$ cat src/rtl/nibble_serial_addsub_if.sv
// Bundle of the request/result handshake and the 4-bit adder pins used by
// nibble_serial_addsub. The controller takes the slave view; whatever sits
// on the other side (host logic plus the adder stage) takes the master view.
interface nibble_serial_addsub_if #(
    parameter int NIBBLES = 4
);
    localparam int W = 4 * NIBBLES;

    // Request side
    logic         in_start;
    logic         in_sub;
    logic [W-1:0] in_a;
    logic [W-1:0] in_b;

    // Result side
    logic         out_busy;
    logic         out_done;
    logic [W-1:0] out_result;
    logic         out_carry;
    logic         out_ovf;
    logic         out_zero;

    // 4-bit combinational adder pins
    logic [3:0]   add_a;
    logic [3:0]   add_b;
    logic         add_cin;
    logic [3:0]   add_s;
    logic         add_cout;

    modport slave (
        input  in_start, in_sub, in_a, in_b,
        output out_busy, out_done, out_result, out_carry, out_ovf, out_zero,
        output add_a, add_b, add_cin,
        input  add_s, add_cout
    );

    modport master (
        output in_start, in_sub, in_a, in_b,
        input  out_busy, out_done, out_result, out_carry, out_ovf, out_zero,
        input  add_a, add_b, add_cin,
        output add_s, add_cout
    );
endinterface

$ cat src/rtl/nibble_serial_addsub.sv
// Multi-cycle add/subtract controller wrapped around an external 4-bit
// combinational adder. One nibble is processed per clock, least significant
// first; the adder's carry-out is registered and fed back as the next
// nibble's carry-in. Subtraction is A + ~B + 1, so the operand B is inverted
// once at accept time and the initial carry is seeded with in_sub.
module nibble_serial_addsub #(
    parameter int NIBBLES = 4
) (
    input  logic                   clk,
    input  logic                   rst,
    nibble_serial_addsub_if.slave  bus
);
    localparam int W  = 4 * NIBBLES;
    localparam int IW = (NIBBLES > 1) ? $clog2(NIBBLES) : 1;
    localparam logic [IW-1:0] LAST_IDX = IW'(NIBBLES - 1);

    localparam logic [1:0] S_IDLE = 2'd0;
    localparam logic [1:0] S_RUN  = 2'd1;
    localparam logic [1:0] S_DONE = 2'd2;

    // Control state
    logic [1:0]    state_q, state_d;
    logic [IW-1:0] idx_q, idx_d;
    logic          carry_q, carry_d;

    // Latched operands (B already conditionally inverted)
    logic [W-1:0]  opa_q, opa_d;
    logic [W-1:0]  opb_q, opb_d;

    // Result and flags, held until overwritten by the next operation
    logic [W-1:0]  result_q, result_d;
    logic          cout_q, cout_d;
    logic          ovf_q, ovf_d;
    logic          zero_q, zero_d;

    // Current nibble of each latched operand
    logic [3:0]    nib_a;
    logic [3:0]    nib_b;

    // Select the operand nibbles addressed by idx
    always_comb begin
        nib_a = '0;
        nib_b = '0;
        for (int n = 0; n < NIBBLES; n++) begin
            if (idx_q == IW'(n)) begin
                nib_a = opa_q[4*n +: 4];
                nib_b = opb_q[4*n +: 4];
            end
        end
    end

    // Adder pins carry live operands only while running; idle otherwise
    assign bus.add_a   = (state_q == S_RUN) ? nib_a   : 4'd0;
    assign bus.add_b   = (state_q == S_RUN) ? nib_b   : 4'd0;
    assign bus.add_cin = (state_q == S_RUN) ? carry_q : 1'b0;

    assign bus.out_busy   = (state_q != S_IDLE);
    assign bus.out_done   = (state_q == S_DONE);
    assign bus.out_result = result_q;
    assign bus.out_carry  = cout_q;
    assign bus.out_ovf    = ovf_q;
    assign bus.out_zero   = zero_q;

    // Next-state logic for the IDLE/RUN/DONE sequencer and the result path
    always_comb begin
        state_d  = state_q;
        idx_d    = idx_q;
        carry_d  = carry_q;
        opa_d    = opa_q;
        opb_d    = opb_q;
        result_d = result_q;
        cout_d   = cout_q;
        ovf_d    = ovf_q;
        zero_d   = zero_q;

        case (state_q)
            S_IDLE: begin
                if (bus.in_start) begin
                    opa_d   = bus.in_a;
                    opb_d   = bus.in_sub ? ~bus.in_b : bus.in_b;
                    carry_d = bus.in_sub;
                    idx_d   = '0;
                    state_d = S_RUN;
                end
            end

            S_RUN: begin
                carry_d = bus.add_cout;
                for (int n = 0; n < NIBBLES; n++) begin
                    if (idx_q == IW'(n)) begin
                        result_d[4*n +: 4] = bus.add_s;
                    end
                end
                if (idx_q == LAST_IDX) begin
                    // Final nibble: all lower nibbles of result_d are now
                    // from this operation, so the flags can be formed here.
                    state_d = S_DONE;
                    cout_d  = bus.add_cout;
                    ovf_d   = (opa_q[W-1] == opb_q[W-1]) &&
                              (bus.add_s[3] != opa_q[W-1]);
                    zero_d  = (result_d == '0);
                end else begin
                    idx_d = idx_q + 1'b1;
                end
            end

            S_DONE: begin
                state_d = S_IDLE;
            end

            default: begin
                state_d = S_IDLE;
            end
        endcase
    end

    // Control, result and flag registers with synchronous reset
    always_ff @(posedge clk) begin
        if (rst) begin
            state_q  <= S_IDLE;
            idx_q    <= '0;
            carry_q  <= 1'b0;
            result_q <= '0;
            cout_q   <= 1'b0;
            ovf_q    <= 1'b0;
            zero_q   <= 1'b0;
        end else begin
            state_q  <= state_d;
            idx_q    <= idx_d;
            carry_q  <= carry_d;
            result_q <= result_d;
            cout_q   <= cout_d;
            ovf_q    <= ovf_d;
            zero_q   <= zero_d;
        end
    end

    // Operand registers: only meaningful after an accepted start
    always_ff @(posedge clk) begin
        opa_q <= opa_d;
        opb_q <= opb_d;
    end
endmodule
$ cat src/flat_wrapper.sv
// flat-port wrapper written by rule: the top's interface ports become plain ports
module nibble_serial_addsub_flat 
#(
    parameter int NIBBLES = 4
)
  (clk, rst, bus_in_start, bus_in_sub, bus_in_a, bus_in_b, bus_out_busy, bus_out_done, bus_out_result, bus_out_carry, bus_out_ovf, bus_out_zero, bus_add_a, bus_add_b, bus_add_cin, bus_add_s, bus_add_cout);
  nibble_serial_addsub_if #(.NIBBLES(NIBBLES)) bus_i ();
  input  logic clk;
  input  logic rst;
  input wire logic [$bits(bus_i.in_start)-1:0] bus_in_start;
  input wire logic [$bits(bus_i.in_sub)-1:0] bus_in_sub;
  input wire logic [$bits(bus_i.in_a)-1:0] bus_in_a;
  input wire logic [$bits(bus_i.in_b)-1:0] bus_in_b;
  output wire logic [$bits(bus_i.out_busy)-1:0] bus_out_busy;
  output wire logic [$bits(bus_i.out_done)-1:0] bus_out_done;
  output wire logic [$bits(bus_i.out_result)-1:0] bus_out_result;
  output wire logic [$bits(bus_i.out_carry)-1:0] bus_out_carry;
  output wire logic [$bits(bus_i.out_ovf)-1:0] bus_out_ovf;
  output wire logic [$bits(bus_i.out_zero)-1:0] bus_out_zero;
  output wire logic [$bits(bus_i.add_a)-1:0] bus_add_a;
  output wire logic [$bits(bus_i.add_b)-1:0] bus_add_b;
  output wire logic [$bits(bus_i.add_cin)-1:0] bus_add_cin;
  input wire logic [$bits(bus_i.add_s)-1:0] bus_add_s;
  input wire logic [$bits(bus_i.add_cout)-1:0] bus_add_cout;
  assign bus_i.in_start = bus_in_start;
  assign bus_i.in_sub = bus_in_sub;
  assign bus_i.in_a = bus_in_a;
  assign bus_i.in_b = bus_in_b;
  assign bus_out_busy = bus_i.out_busy;
  assign bus_out_done = bus_i.out_done;
  assign bus_out_result = bus_i.out_result;
  assign bus_out_carry = bus_i.out_carry;
  assign bus_out_ovf = bus_i.out_ovf;
  assign bus_out_zero = bus_i.out_zero;
  assign bus_add_a = bus_i.add_a;
  assign bus_add_b = bus_i.add_b;
  assign bus_add_cin = bus_i.add_cin;
  assign bus_i.add_s = bus_add_s;
  assign bus_i.add_cout = bus_add_cout;
  nibble_serial_addsub #(.NIBBLES(NIBBLES)) u_core (.clk(clk), .rst(rst), .bus(bus_i));
endmodule
$ cat config.mk
export PLATFORM = asap7
export DESIGN_NAME = nibble_serial_addsub_flat
export DESIGN_NICKNAME = d
export VERILOG_FILES = /design/src/rtl/nibble_serial_addsub_if.sv /design/src/rtl/nibble_serial_addsub.sv /design/src/flat_wrapper.sv
export SDC_FILE = /design/constraint.sdc
export NUM_CORES = 1
export LEC_CHECK = 0
export BUFFER_PORTS_ARGS = -buffer_cell BUFx4_ASAP7_75t_R
export CAP_MARGIN = 20
export CELL_PAD_IN_SITES_DETAIL_PLACEMENT = 0
export CELL_PAD_IN_SITES_GLOBAL_PLACEMENT = 2
export CORE_MARGIN = 1.2
export CORE_UTILIZATION = 31
export CORNER = TC
export DETAILED_ROUTE_END_ITERATION = 10
export GPL_TIMING_DRIVEN = 0
export PLACE_DENSITY = 0.75
export SLEW_MARGIN = 15
export SYNTH_ARGS = -nofsm -noshare
export SYNTH_HDL_FRONTEND = slang
export SYNTH_SLANG_ARGS = --single-unit
$ cat constraint.sdc
# times in ps, capacitances in fF
create_clock -name clk -period 240 [get_ports clk]
set_input_delay 36 -clock clk [delete_from_list [all_inputs] [get_ports clk]]
set_output_delay 36 -clock clk [all_outputs]
set_load 0.5 [all_outputs]
==> metrics.md <==
| Metric | Value |
|---|---|
| Cts bufs inserted | 5 |
| Clock-pin slew of the registers on the worst-case setup and hold paths | 29 ps |
| Root buffer cell | BUFx4 |
| Slew Viols, Final | 0 |
| Setup WS post-layout | -62.6 ps |
| Die height | 13.9 microns |
| Fraction of layout cells with a size suffix above 1 | 0.551 |
| Aggregate global-route resource usage | 0.0616 |
| M3 routed WL | 448 microns |
| HP Class | in2reg |
| Port Buf Inserts | 69 |
| Diodes inserted | 0 |
| Synth Cell Area | 41.2 sq um |
| Core area | 130 sq um |
| Layout Skew | 4.90 ps |
| First-pass GRT wire length | 1510 microns |
| WL M2 | 418 microns |
| Crit start category | register |
| DP Cell Count | 479 |
| Vias in the first global route | 3055 |
| Top cells by area, synth | DFFHQNx1 40%, OA211x2 10%, NAND2x1 10% |
| DIE AREA | 194 sq um |
| CP endpoint kind | output port |
| Synthesized netlist cell count | 326 |
| Placed Area | 50.7 sq um |
| Setup Viol. Count Final | 8 |
| Fin. Hold Viols | 0 |
| Vias per cell | 6.02 |
| Top_reg_cell synth | DFFHQNx1 |
| Clock power frac | 0.255 |
| Final HPWL DP | 711 microns |
| Max-cap violations | 0 |
| VDD IR-drop max | 3210 uV |
| Share of total power in combinational logic | 0.277 |
| Non-Filler Instances | 505 |
| Avg Inst Size Synth | 0.126 sq um |
| Achievable Freq | 3300 MHz |
| Fraction of registers with async set/reset | 0 |
| Area Growth Syn to Fin | 34.3% |
| Crit Path Category | reg2out |
| CTS sink count | 56 |
| Synth Register Bits | 56 |
| Initial Utilization | 0.318 |
| Final period utilization | 1.26 |
| Layout Nets | 462 |
| Final core occ | 0.426 |
| Relative slew margins | 0.810 |
| CTS tree | built |
| IO Pins | 71 |
| Count leader, synth | DFFHQNx1 |
| Power per cell area | 13100 nW/um^2 |
| Yosys top cell area share | 0.396 |
| Ys Warns | 1 |
| Die Span X | 13.9 microns |
| Wire length on M4 | 59 microns |
| Total global routing overflow | 0 |
| Seq pwr share | 0.468 |
| Leakage Power | 55.7 nW |
| Min Tclk post-route | 303 ps |
| Crit path DAT | 267 ps |
| Avg WL per Cell | 1.91 microns |
| H-tree Lvls | 2 |
| Cell area after layout | 55.3 sq um |
| Most instantiated cells after synthesis | 56 x DFFHQNx1, 47 x NAND2x1, 41 x INVx1 |
| Syn_nets | 367 |
| Switching share of power | 0.259 |
| Final Wtd Congestion | 0.510 |
| Largest area contributor in the netlist | DFFHQNx1 |
| Pre-Repair DR Iteration Count | 3 |
| Switching pwr | 0.000187 W |
| Count of different cell masters after synthesis | 28 |
| Total Wirelength | 965 microns |
| Sequential area share after synthesis | 0.396 |
| Setup TNS | -491 ps |
| Initial DRC Count | 57 |
| Crit-path max FO | 5 |
| WP data required | 204 ps |
| Clk buf depth | 2 |
| Post-Place Setup Slack | -26.5 ps |
| Status | finished with violations |
| Number of fill cells | 702 |
| RSZ-0062 raised after global routing | yes |
| Slew @ Worst Pin | 60.9 ps |
| Detailed-route via count | 3042 |
| Residual DRC count | 0 |
| Internal Pwr Total | 0.000536 W |
| Clock insertion delay at the later pin of the skew report | 61 ps |
| Largest net degree at the start of global routing | 17 |
| Violated checks | negative setup slack |
| # rows | 42 |
| DRT antenna net count | 0 |
## kinds of logic (layout without fill, tap and decap cells)
logic type | count (synthesis) | in the layout | share of synthesized area
AOI/OAI and AO/OA | 96 | 96 | 0.245
xor gates and xnor gates | 16 | 16 | 0.0623
buffers and inverters | 65 | 160 | 0.0937
DFF | 56 | 56 | 0.396
and+or+nand+nor | 93 | 93 | 0.203
## critical path: stages, from the launching register on
cell and delay [ps]:
DFFHQNx1 58, BUFx6f 22, BUFx12f 19, BUFx12f 20, NAND2x2 8, OA211x2 35, OA21x2 27, BUFx6f 17
## layout by cell type (no fill, tap or decap), types with 3 or more instances in the layout
cell type and instances:
BUFx4 64, XNOR2x2 8, OA211x2 37, BUFx12f 4, BUFx3 14, OR3x1 3
NAND2x2 10, OA21x2 30, BUFx4f 4, AND3x1 6, DFFHQNx1 54, AND4x1 4
BUFx6f 13, BUFx2 15, XOR2x2 8, AND2x2 11, INVx1 39, NAND2x1 39
NOR2x1 15, AO21x1 24
## flip-flops by register name, indices dropped and copies added (netlist names)
register	flops
u_core.bus.out_carry	1
u_core.bus.out_ovf	1
u_core.bus.out_result	16
u_core.bus.out_zero	1
u_core.carry_q	1
u_core.idx_q	2
u_core.opa_q	16
u_core.opb_q	16
u_core.state_q	2
## through the flow
stage                     hold WS, ps  power, W
final                            10.1  0.000723
after global routing             8.68  0.000745
after CTS                       0.101  0.000727
after detailed placement         61.8  0.000525
after global placement           61.4  0.000524
after floorplan                  31.7  0.000476
## final timing paths
path                                  from  cells after the start  slack [ps]                  endpoint
setup / recovery           u_core.idx_q[0]                      7         -63              bus_add_b[1]
hold / removal                         rst                      3          10  u_core.bus.out_result[6]
setup reg to reg         u_core.state_q[0]                      6           7          u_core.opb_q[10]
hold reg to reg   u_core.bus.out_result[6]                      1          64  u_core.bus.out_result[6]
## timing repair
item	in CTS	in global routing
pin swaps	17	17
hold buffers	7	2
setup buffers	7	2
resized for setup	51	6
endpoints found under the setup margin	19	19
hold endpoints to repair	9	2
gates cloned	3	0
## power groups by stage
stage / clock (W) / combinational, W / sequential [W]
finish: 0.000184 / 0.000200 / 0.000338
global route: 0.000195 / 0.000210 / 0.000340
CTS: 0.000187 / 0.000201 / 0.000339
floorplan: 0 / 0.000129 / 0.000346
global placement: 0 / 0.000176 / 0.000348
detailed placement: 0 / 0.000177 / 0.000348
## cell type report
| cell class | instances | area [sq um] | area share |
|---|---|---|---|
| repair buffers | 89 | 9.42 | 0.170 |
| flip-flops and latches | 56 | 16.4 | 0.296 |
| multi-input cells | 205 | 21.6 | 0.390 |
| clock buffers | 7 | 1.15 | 0.0208 |
| well taps | 84 | 2.45 | 0.0443 |
| inverters | 44 | 2.07 | 0.0374 |
| plain buffers | 20 | 2.33 | 0.0421 |
## metal layers
metal,up-vias,global-route usage,share of wire
M1,1261,-,-
M2,1627,0.140,0.43
M3,117,0.121,0.46
M4,37,0.0206,0.061
M5,0,0.0179,0.040
M6,0,0,0
M7,-,0,0
No activity file was read; power rests on OpenSTA's default activity.
